## src/rtl/codificador_bcd_serial.sv

```systemverilog
// codificador_bcd_serial
//   Sequential BCD-to-binary encoder using reverse double-dabble: each clock the
//   {bcd, bin} pair is shifted right by one bit. After the shift, 3 is subtracted
//   from every BCD nibble that is >= 8. One iteration per clock, 4*DIGITS iterations
//   per conversion.
//
// Parameters
//   DIGITS  number of packed BCD digits on bcd_in (>= 1)
//   BIN_W   width of bin_out (>= ceil(log2(10**DIGITS)), <= 4*DIGITS)
//
// Ports
//   clk      rising-edge clock
//   rst_n    asynchronous active-low reset
//   start    conversion request, sampled only while idle
//   bcd_in   packed BCD, digit 0 in [3:0]; only sampled on the accepting edge
//   busy     high from the accepting edge until the result is presented
//   valid    one-cycle pulse; bin_out and err are meaningful while high
//   bin_out  binary result, held until the next result
//   err      invalid-digit flag (always 0 unless BCD_DIGIT_CHECK_EN is defined)
//
// Configuration
//   BCD_DIGIT_CHECK_EN  when defined, a request carrying any nibble > 9 bypasses
//                       the conversion: it returns bin_out=0 with err=1 one edge later.
module codificador_bcd_serial #(
  parameter int unsigned DIGITS = 2,
  parameter int unsigned BIN_W  = 7
) (
  input  logic                  clk,
  input  logic                  rst_n,
  input  logic                  start,
  input  logic [4*DIGITS-1:0]   bcd_in,
  output logic                  busy,
  output logic                  valid,
  output logic [BIN_W-1:0]      bin_out,
  output logic                  err
);

  localparam int unsigned NBits = 4 * DIGITS;
  localparam int unsigned CntW  = $clog2(NBits);

  typedef enum logic [1:0] {StIdle, StShift, StDone} state_e;

  state_e            state_q;
  logic [NBits-1:0]  bcd_q;
  logic [NBits-1:0]  bin_q;
  logic [CntW-1:0]   cnt_q;
  logic [NBits-1:0]  bcd_shift;
  logic [NBits-1:0]  bin_shift;
  logic              last_iter;

  assign last_iter = (cnt_q == CntW'(NBits - 1));

  // One reverse double-dabble step on {bcd_q, bin_q}.
  always_comb begin
    bin_shift = {bcd_q[0], bin_q[NBits-1:1]};
    bcd_shift = bcd_q >> 1;
    for (int unsigned i = 0; i < DIGITS; i++) begin
      if (bcd_shift[4*i +: 4] >= 4'd8) begin
        bcd_shift[4*i +: 4] = bcd_shift[4*i +: 4] - 4'd3;
      end
    end
  end

  // Bits of the working register above BIN_W are dropped without an overflow flag.
  if (BIN_W < NBits) begin : g_trunc
    logic unused_hi;
    assign unused_hi = ^bin_shift[NBits-1:BIN_W];
  end

`ifdef BCD_DIGIT_CHECK_EN
  logic bad_digit;
  always_comb begin
    bad_digit = 1'b0;
    for (int unsigned i = 0; i < DIGITS; i++) begin
      if (bcd_in[4*i +: 4] > 4'd9) bad_digit = 1'b1;
    end
  end
`endif

  always_ff @(posedge clk or negedge rst_n) begin
    if (!rst_n) begin
      state_q <= StIdle;
      bcd_q   <= '0;
      bin_q   <= '0;
      cnt_q   <= '0;
      busy    <= 1'b0;
      valid   <= 1'b0;
      bin_out <= '0;
`ifdef BCD_DIGIT_CHECK_EN
      err     <= 1'b0;
`endif
    end else begin
      unique case (state_q)
        StIdle: begin
          if (start) begin
`ifdef BCD_DIGIT_CHECK_EN
            if (bad_digit) begin
              // Reject without converting; busy is never raised.
              bin_out <= '0;
              err     <= 1'b1;
              valid   <= 1'b1;
              state_q <= StDone;
            end else
`endif
            begin
              bcd_q   <= bcd_in;
              bin_q   <= '0;
              cnt_q   <= '0;
              busy    <= 1'b1;
              state_q <= StShift;
            end
          end
        end
        StShift: begin
          bcd_q <= bcd_shift;
          bin_q <= bin_shift;
          cnt_q <= cnt_q + CntW'(1);
          if (last_iter) begin
            bin_out <= bin_shift[BIN_W-1:0];
            valid   <= 1'b1;
            busy    <= 1'b0;
`ifdef BCD_DIGIT_CHECK_EN
            err     <= 1'b0;
`endif
            state_q <= StDone;
          end
        end
        StDone: begin
          valid   <= 1'b0;
          state_q <= StIdle;
        end
        default: state_q <= StIdle;
      endcase
    end
  end

`ifndef BCD_DIGIT_CHECK_EN
  assign err = 1'b0;
`endif

endmodule

```

## config.mk

```make
export PLATFORM = asap7
export DESIGN_NAME = codificador_bcd_serial
export DESIGN_NICKNAME = d
export VERILOG_FILES = /design/src/rtl/codificador_bcd_serial.sv
export SDC_FILE = /design/constraint.sdc
export NUM_CORES = 1
export LEC_CHECK = 0
export BUFFER_PORTS_ARGS = -buffer_cell BUFx2_ASAP7_75t_R
export CAP_MARGIN = 20
export CORE_MARGIN = 3
export CORE_UTILIZATION = 51
export CORNER = TC
export DETAILED_ROUTE_END_ITERATION = 8
export PLACE_DENSITY = 0.76
export SYNTH_ARGS = -nofsm -noshare
export SYNTH_HDL_FRONTEND = slang
export SYNTH_SLANG_ARGS = --single-unit
```

## constraint.sdc

```tcl
# times in ps, capacitances in fF
create_clock -name clk -period 240 [get_ports clk]
set_clock_uncertainty 15 [all_clocks]
set_input_delay 12 -clock clk [delete_from_list [all_inputs] [get_ports clk]]
set_output_delay 12 -clock clk [all_outputs]
set_load 1 [all_outputs]
```

==> results.json, run 1 <==
{
  "status": "finished, final reports clean",
  "m2_usage_pct": 6.11,
  "grt_usage_pct": 3.17,
  "cts_made_buffers": 5,
  "yosys-top-cells-count": "DFFASRHQNx1, INVx1, NAND2x1, OA21x2, AO21x1",
  "async_reset_ff_share_pct": 100,
  "vdd_ir_drop_max_v": 0.00740,
  "antenna_cells": 0,
  "crit_type": "reg -> reg",
  "num_vias": 1349,
  "grt_pass1_wl_um": 616,
  "hpwl_um": 283,
  "combPwrFrac_pct": 47.5,
  "routed_wl_um": 371,
  "pwr-share-clk_pct": 14.0,
  "routed_via_density": 5.51,
  "yosys_warnings": 1,
  "hold_viol": 0,
  "ys.flop_type": "DFFASRHQNx1",
  "grt_max_degree": 30,
  "wl_per_cell_um": 1.51,
  "drc": 0,
  "gp_congestion": 0.483,
  "fin_nets": 211,
  "finalPower_w": 0.000767,
  "setup_viol": 0,
  "layout_min_cycle_time_ps": 234,
  "synth_cell_types": 27,
  "grt_use_m3_pct": 6.07,
  "synthDominantAreaCellType": "DFFASRHQNx1",
  "die_x_um": 12.3,
  "yosysSeqAreaShare_pct": 54.3,
  "slew_violations": 0,
  "synth_top_area_share_pct": 54.3,
  "grt.overflow.total": 0,
  "rows": 22,
  "drive_above_1_share_pct": 37.8,
  "swShare_pct": 35.7,
  "whs_ps": 4.48,
  "layout_worst_path_cycle_share_pct": 97.4,
  "path_max_fanout": 15,
  "start_kind": "register",
  "power.switching_w": 0.000274,
  "gr-max-usage-layer": "M2",
  "grt_setup_unrepaired": "false",
  "cts_tree": "done",
  "start_util_pct": 54.4,
  "ant_nets": 0,
  "slowest_stage": "DFFASRHQNx1",
  "htree_num_levels": 2,
  "syn_avg_cell_area_um2": 0.162,
  "crit_buf_inv": 1,
  "synth.most_common_cell": "DFFASRHQNx1",
  "path_clk_slew_ps": 27,
  "path_cells": "OR4x1, OR2x6, INVx8, OA21x2",
  "max_freq_mhz": 4280,
  "root_buffer": "BUFx2",
  "crit_path_end_kind": "register",
  "grt_pass1_vias": 1298,
  "syn2layout_area_growth_pct": 29.9,
  "dr.first_iter.drc_count": 20,
  "maxSlewHeadroom_pct": 60.9,
  "io_pins": 21,
  "p_int_w": 0.000493,
  "setup_tns_ps": 0,
  "cap_violations": 0,
  "synth_seq_cells": 29,
  "grt_use_m4_pct": 2.40,
  "synth_area_um2": 20.2,
  "fp.dieH_um": 12.3,
  "dr.pass1.iters": 2,
  "cp_top_family": "simple AND/OR/NAND/NOR gates",
  "numClockSinks": 29,
  "arrival_ps": 251,
  "postSynthCellCount": 125,
  "core-area_um2": 37.2,
  "worstSkewPairLatency_ps": 50,
  "cp.required_ps": 257,
  "port_buffers": 19,
  "power_frac_seq_pct": 38.5,
  "tightest_slew_ps": 125,
  "hp-class": "in -> reg",
  "leakage_nw": 16.8,
  "clk_path_buf_depth": 2,
  "p_per_area_mw_per_mm2": 29200,
  "synth_area_leaders": "DFFASRHQNx1, OAI22x1, NAND2x1, OA21x2, INVx1",
  "die_area_um2": 151,
  "critPathMaxStageDelay_ps": 76
}
## timing repair
item                                    4_1_cts  5_1_grt
resized for setup                             1        1
hold buffers                                 17        2
gates cloned                                  0        0
endpoints found under the setup margin        1        1
pin swaps                                     0        1
setup buffers                                 0        2
hold endpoints to repair                     39        2
## layout by cell type, fill, tap and decap left out, types with 2 or more instances in the layout
cell	netlist	final
AND2x2	2	2
OAI22x1	7	7
OA211x2	4	4
TIEHIx1	1	29
AND3x1	3	3
BUFx3	0	7
INVx1	18	17
OR3x1	5	5
XNOR2x2	2	2
NAND2x1	11	11
BUFx10	0	2
NOR2x1	5	5
AO21x1	8	8
OA21x2	9	9
OAI21x1	3	3
AOI21x1	4	4
BUFx2	2	44
DFFASRHQNx1	29	29
## worst paths after layout
| path | cells past startpoint | startpoint | slack (ps) | end |
|---|---|---|---|---|
| worst max register to register | 4 | state_q[0] | 6 | bin_out[1] |
| min in group asynchronous | 4 | rst_n | 9 | bin_out[0] |
| worst max-delay path | 4 | state_q[0] | 6 | bin_out[1] |
| worst min-delay path | 4 | bcd_in[1] | 4 | bcd_q[1] |
| worst min register to register | 1 | bcd_q[0] | 40 | bin_q[7] |
| max in group asynchronous | 4 | rst_n | 169 | cnt_q[1] |
## tightest hold or removal path, cell delays in order
cell,delay (ps)
BUFx2,15
BUFx2,17
BUFx2,17
AO222x2,25
## layer usage
layer,part of all wire [%],wire length (um),vias to the layer above
M7,0,0,-
M6,0,0,0
M5,2.2,8,0
M4,13,48,12
M3,49,183,56
M2,35,131,750
M1,-,-,531
## layout make-up
| cell class | count | area [um^2] |
|---|---|---|
| Clock buffer | 8 | 0.846 |
| Inverter | 19 | 0.948 |
| Multi-Input combinational cell | 69 | 7.41 |
| Timing Repair Buffer | 46 | 3.50 |
| Sequential cell | 29 | 11.0 |
| Tap cell | 44 | 1.28 |
| Tie cell | 30 | 1.31 |
| Fill cell | 209 | 10.9 |
## stage by stage
step                      setup WS [ps]  utilization (%)  std cells  area (um^2)
final                              6.26             70.7        245         26.3
after global placement             1.36             64.1        216         23.8
after global routing              0.520             70.7        245         26.3
after detailed placement          -2.82             64.1        216         23.8
after floorplan                   0.212                -        153         21.5
after CTS                          4.00             69.7        241         25.9
## sequential cells by signal, summed over array words and instances (netlist names)
| signal | cells |
|---|---|
| bcd_q | 8 |
| bin_out | 7 |
| bin_q | 7 |
| cnt_q | 3 |
| state_q | 2 |
| busy | 1 |
| valid | 1 |
## power by group through the flow
stage          sequential (W)  combinational (W)  clock, W
3_5_place_dp         0.000300           0.000353         0
6_report             0.000295           0.000364  0.000108
5_1_grt              0.000300           0.000385  0.000114
3_3_place_gp         0.000299           0.000348         0
2_1_floorplan        0.000296           0.000297         0
4_1_cts              0.000296           0.000360  0.000109
## logic make-up (layout without fill, tap and decap cells)
| group | Yosys count | count (layout) | share of synthesized area, % |
|---|---|---|---|
| XOR/XNOR | 3 | 3 | 2.38 |
| flip-flops | 29 | 29 | 54.3 |
| buffers and inverters | 25 | 73 | 8.65 |
| other | 2 | 30 | 0.432 |
| AND/OR/NAND/NOR | 28 | 28 | 12.6 |
| AO/OA/AOI/OAI | 38 | 38 | 21.6 |
No activity file was read; power rests on OpenSTA's default activity.
==> run 2: changes to the inputs <==
- CORE_ASPECT_RATIO: unset -> 0.9
- CTS_BUF_LIST: unset -> BUFx16f_ASAP7_75t_R
- REMOVE_ABC_BUFFERS: unset -> 1
==> run 2 against run 1 <==
  * First-iteration DRC count rose by 140%
  * Sequential share of layout area shrank 0.21 points
  * Clock-buffer cell count fell by 3
  * Core utilization increased by 0.075 points
  * Global-route usage up 0.13 points
  * Register-to-register slack barely moved
  * Combinational power increased by 2%
  * Clock power grew 97%
  * Largest power group unchanged
==> results.json, run 2 (same netlist as run 1, synthesis figures left out) <==
{
  "antenna_cells": 0,
  "grt_pass1_vias": 1301,
  "num-fill-cells": 180,
  "io_pins": 21,
  "core-area_um2": 37.4,
  "r2r_end": "bin_out[5]",
  "drive_above_1_share_pct": 33.7,
  "r2r_cells": 4,
  "cp.required_ps": 246,
  "ff2ff_setup_slack_ps": 7,
  "regMostFlops": "bcd_q",
  "wl_m3_um": 194,
  "tightest_slew_ps": 125,
  "grt_usage_pct": 3.30,
  "crit_end": "bin_out[5]",
  "post-cts-setup-buffers": 0,
  "fp.dieH_um": 12.0,
  "hpwl_um": 296,
  "worstSkewPairLatency_ps": 39,
  "num_vias": 1354,
  "root_buffer": "BUFx16f",
  "routed_wl_um": 394,
  "drc": 0,
  "hold_viol": 0,
  "dr.first_iter.drc_count": 47,
  "wirelength_m2_um": 136,
  "max_freq_mhz": 4290,
  "cts_tree": "done",
  "layout.cells.non_filler": 232,
  "syn2layout_area_growth_pct": 30.5,
  "die_x_um": 12.6,
  "setup_viol": 0,
  "start_util_pct": 54.2,
  "grt.overflow.total": 0,
  "wl_per_cell_um": 1.70,
  "status": "finished, final reports clean",
  "clk_path_buf_depth": 2,
  "vdd_ir_drop_max_v": 0.00879,
  "hp-class": "in -> reg",
  "rows": 21,
  "ant_nets": 0,
  "grt_pass1_wl_um": 640,
  "path_max_fanout": 15,
  "cap_violations": 0,
  "maxSlewHeadroom_pct": 60.9,
  "p_per_area_mw_per_mm2": 33300,
  "fin_nets": 200,
  "setup_tns_ps": 0,
  "gp_congestion": 0.484,
  "layout_min_cycle_time_ps": 233,
  "arrival_ps": 239,
  "largest_registers": "bcd_q (8), bin_out (7), bin_q (7)",
  "crit_path_start": "state_q[0]",
  "grt_max_degree": 30,
  "postLayoutCoreUtil_pct": 70.7,
  "dr.pass1.iters": 4,
  "slew_violations": 0,
  "whs_ps": 1.83,
  "htree_num_levels": 2,
  "start_kind": "register",
  "die_area_um2": 151,
  "m4WireLength_um": 43,
  "grt_setup_unrepaired": "false",
  "largest_reg_flops": 8,
  "leakage_nw": 17.8,
  "rr_startpoint": "state_q[0]",
  "numClockSinks": 29,
  "routed_via_density": 5.84,
  "crit_type": "reg -> reg",
  "crit_path_end_kind": "register",
  "path_clk_slew_ps": 9,
  "layout_worst_path_cycle_share_pct": 97.2,
  "dp.cells": 216,
  "final_cell_mix": "DFFASRHQNx1, TIEHIx1, BUFx2, INVx1, NAND2x1",
  "port_buffers": 19,
  "cts_made_buffers": 5
}
-- run 2: cell count changes in the layout (fill, tap and decap cells not counted) --
cell     delta
BUFx10      -2
BUFx16f     +5
BUFx2      -17
BUFx3       -1
BUFx6f      +1
INVx1       +1
INVx2       +1
INVx3       +1
-- run 2: critical path, cell delays in order (launching register included) --
cell,delay (ps)
DFFASRHQNx1,72
OR4x1,53
OR2x6,34
INVx8,14
OA21x2,24
-- run 2: final cells by class --
cell class              count  area, um^2  area share, %
inverters                  19       0.948           3.59
well taps                  42        1.22           4.64
flip-flops and latches     29        11.0           41.6
multi-input cells          69        7.41           28.0
clock inverters             3       0.175          0.662
repair buffers             35        2.76           10.4
clock buffers               5        1.60           6.07
tie cells                  30        1.31           4.97
-- run 2: how the worst min path moves through the flow --
stage / start / end / depth (start not counted)
2_1_floorplan: rst_n / bcd_q[0] / 0
3_3_place_gp: bcd_in[7] / bcd_q[7] / 2
3_5_place_dp: bcd_in[7] / bcd_q[7] / 2
4_1_cts: bcd_in[5] / bcd_q[5] / 4
5_1_grt: bcd_in[5] / bcd_q[5] / 4
6_report: bcd_in[5] / bcd_q[5] / 4
-- run 2: stage by stage --
stage | setup slack (ps) | area [um^2] | total power (W)
floorplan | -36.3 | 20.6 | 0.000568
global placement | 2.62 | 24.0 | 0.000658
detailed placement | -5.84 | 24.0 | 0.000666
CTS | 5.22 | 26.4 | 0.000883
global route | 2.23 | 26.4 | 0.000911
finish | 6.67 | 26.4 | 0.000880
-- run 2: repair_timing --
action | CTS | global route
hold buffers | 8 | 0
cloned | 0 | 0
hold endpoints to repair | 34 | 0
endpoints found under the setup margin | 1 | 1
gates resized for setup | 1 | 1
-- run 2: report_power, final --
part | internal (W) | switching [W] | leakage, nW | total (W)
sequential | 0.000241 | 0.0000551 | 4.97 | 0.000297
clock | 0.000147 | 0.0000660 | 2.71 | 0.000213
combinational | 0.000195 | 0.000176 | 10.1 | 0.000371
-- run 2: layer usage --
metal | global-route usage [%] | up-vias | share of wire [%]
M3 | 6.27 | 82 | 49
M5 | 1.39 | 0 | 4.8
M6 | 0 | 0 | 0
M4 | 1.96 | 19 | 11
M1 | - | 509 | -
M7 | 0 | - | 0
M2 | 6.55 | 744 | 35
==> run 3: changes to the inputs <==
- PLACE_DENSITY: 0.76 -> 0.75
==> run 3 against run 2 <==
  * Clock-buffer cell count did not move
  * Maximum frequency up 0.41%
  * Global-route usage down 0.20 points
  * Cell count stayed put
  * Register-to-register slack barely moved
  * Core utilization is 0.27 points lower
  * Combinational power fell by 3%
  * Via count down 2.9%
  * Hold slack improved by 1.5 ps
  * Setup slack improved by 0.95 ps
  * Highest routed layer unchanged
==> results.json, run 3 (same netlist as run 1, synthesis figures left out) <==
{
  "leakage_nw": 17.5,
  "m2_usage_pct": 6.82,
  "wl_per_cell_um": 1.55,
  "rows": 21,
  "slew_violations": 0,
  "cap_violations": 0,
  "tightest_slew_ps": 128,
  "hpwl_um": 272,
  "cp_top_family": "simple AND/OR/NAND/NOR gates",
  "drive_above_1_share_pct": 33.7,
  "finalPower_w": 0.000866,
  "pwr-share-clk_pct": 24.4,
  "path_clk_slew_ps": 9,
  "hp-class": "in -> reg",
  "power.switching_w": 0.000289,
  "crit_type": "reg -> reg",
  "core-area_um2": 37.4,
  "gr-max-usage-layer": "M2",
  "cp.required_ps": 246,
  "io_pins": 21,
  "cts_tree": "done",
  "largest_registers": "bcd_q (8), bin_out (7), bin_q (7)",
  "num-fill-cells": 177,
  "p_int_w": 0.000577,
  "wirelength_m2_um": 134,
  "grt_max_degree": 30,
  "vdd_ir_drop_max_v": 0.00911,
  "clk_path_buf_depth": 2,
  "start_kind": "register",
  "antenna_cells": 0,
  "post-cts-setup-buffers": 0,
  "start_util_pct": 54.2,
  "path_cells": "OR4x1, OR2x6, INVx8, OA21x2",
  "status": "finished, final reports clean",
  "critPathMaxStageDelay_ps": 71,
  "routed_via_density": 5.67,
  "maxSlewHeadroom_pct": 60.0,
  "m4WireLength_um": 36,
  "arrival_ps": 239,
  "grt_pass1_vias": 1220,
  "wl_m3_um": 165,
  "num_vias": 1315,
  "crit_path_end_kind": "register",
  "grt_use_m3_pct": 5.01,
  "root_buffer": "BUFx16f",
  "dp_slack_ps": 0.753,
  "layout_min_cycle_time_ps": 232,
  "die_x_um": 12.6,
  "grt_setup_unrepaired": "false",
  "swShare_pct": 33.4,
  "hold_viol": 0,
  "die_area_um2": 151,
  "htree_num_levels": 2,
  "slowest_stage": "DFFASRHQNx1",
  "crit_buf_inv": 1,
  "grt.overflow.total": 0,
  "grt_use_m4_pct": 1.94,
  "setup_viol": 0,
  "postLayoutCoreUtil_pct": 70.5,
  "regMostFlops": "bcd_q",
  "drc": 0,
  "fin_nets": 200,
  "layout_worst_path_cycle_share_pct": 96.8,
  "port_buffers": 19,
  "syn2layout_area_growth_pct": 30.0,
  "dr.pass1.iters": 4,
  "ff_latch_area_um2": 11.0,
  "combPwrFrac_pct": 41.6,
  "dr.first_iter.drc_count": 29,
  "numClockSinks": 29,
  "fp.dieH_um": 12.0,
  "gp_congestion": 0.493,
  "final_cell_mix": "DFFASRHQNx1, TIEHIx1, BUFx2, INVx1, NAND2x1",
  "worstSkewPairLatency_ps": 39,
  "cts_made_buffers": 5,
  "largest_reg_flops": 8,
  "multi_input_area_um2": 7.41,
  "p_per_area_mw_per_mm2": 32900,
  "power_frac_seq_pct": 33.9,
  "grt_usage_pct": 3.10,
  "path_max_fanout": 15,
  "grt_pass1_wl_um": 605,
  "ant_nets": 0,
  "max_freq_mhz": 4300,
  "routed_wl_um": 360,
  "setup_ws_ps": 7.62
}
run 3: power groups by stage:
stage	clock network, W	registers, W	logic (W)
6_report	0.000212	0.000294	0.000361
5_1_grt	0.000220	0.000298	0.000381
4_1_cts	0.000214	0.000294	0.000364
3_5_place_dp	0	0.000295	0.000360
3_3_place_gp	0	0.000295	0.000357
2_1_floorplan	0	0.000302	0.000266
run 3: path summary, 6_finish.rpt:
kind / from / endpoint / slack (ps) / cells past startpoint
min: bcd_in[1] / bcd_q[1] / 3 / 3
min in group asynchronous: rst_n / bin_out[1] / 8 / 3
min reg2reg: bcd_q[5] / bcd_q[5] / 44 / 1
max: state_q[0] / bin_out[5] / 8 / 4
max in group asynchronous: rst_n / bcd_q[7] / 170 / 3
max reg2reg: state_q[0] / bin_out[5] / 8 / 4
run 3: cell type report:
| type | instances | area share (%) |
|---|---|---|
| tie cells | 30 | 4.99 |
| clock inverters | 3 | 0.665 |
| well taps | 42 | 4.65 |
| inverters | 19 | 3.60 |
| multi-input cells | 69 | 28.1 |
| flip-flops and latches | 29 | 41.8 |
| clock buffers | 5 | 6.09 |
| repair buffers | 35 | 10.1 |
run 3: worst reg2reg max path, delay by kind of cell (launching register included):
kind | cells | stage delay [ps]
and+or+nand+nor | 2 | 88
DFF | 1 | 71
AOI/OAI and AO/OA | 1 | 27
buffers and inverters | 1 | 14
run 3: layer usage:
metal / vias up / part of all wire (%)
M7: - / 0
M6: 0 / 0
M5: 0 / 6.7
M4: 20 / 10
M3: 62 / 46
M2: 724 / 37
M1: 509 / -
run 3: stage by stage:
stage | area (um^2) | hold slack [ps] | instances | setup TNS (ps)
2_1_floorplan | 20.6 | -24.2 | 147 | -153
3_3_place_gp | 23.9 | 20.7 | 215 | 0
3_5_place_dp | 23.9 | 21.3 | 215 | 0
4_1_cts | 26.3 | 2.79 | 232 | 0
5_1_grt | 26.3 | 2.70 | 232 | 0
6_report | 26.3 | 3.34 | 232 | 0
run 3: what timing repair did:
item	CTS	global route
endpoints found under the setup margin	2	0
hold endpoints to repair	35	0
hold buffers	9	0
resized for setup	1	0
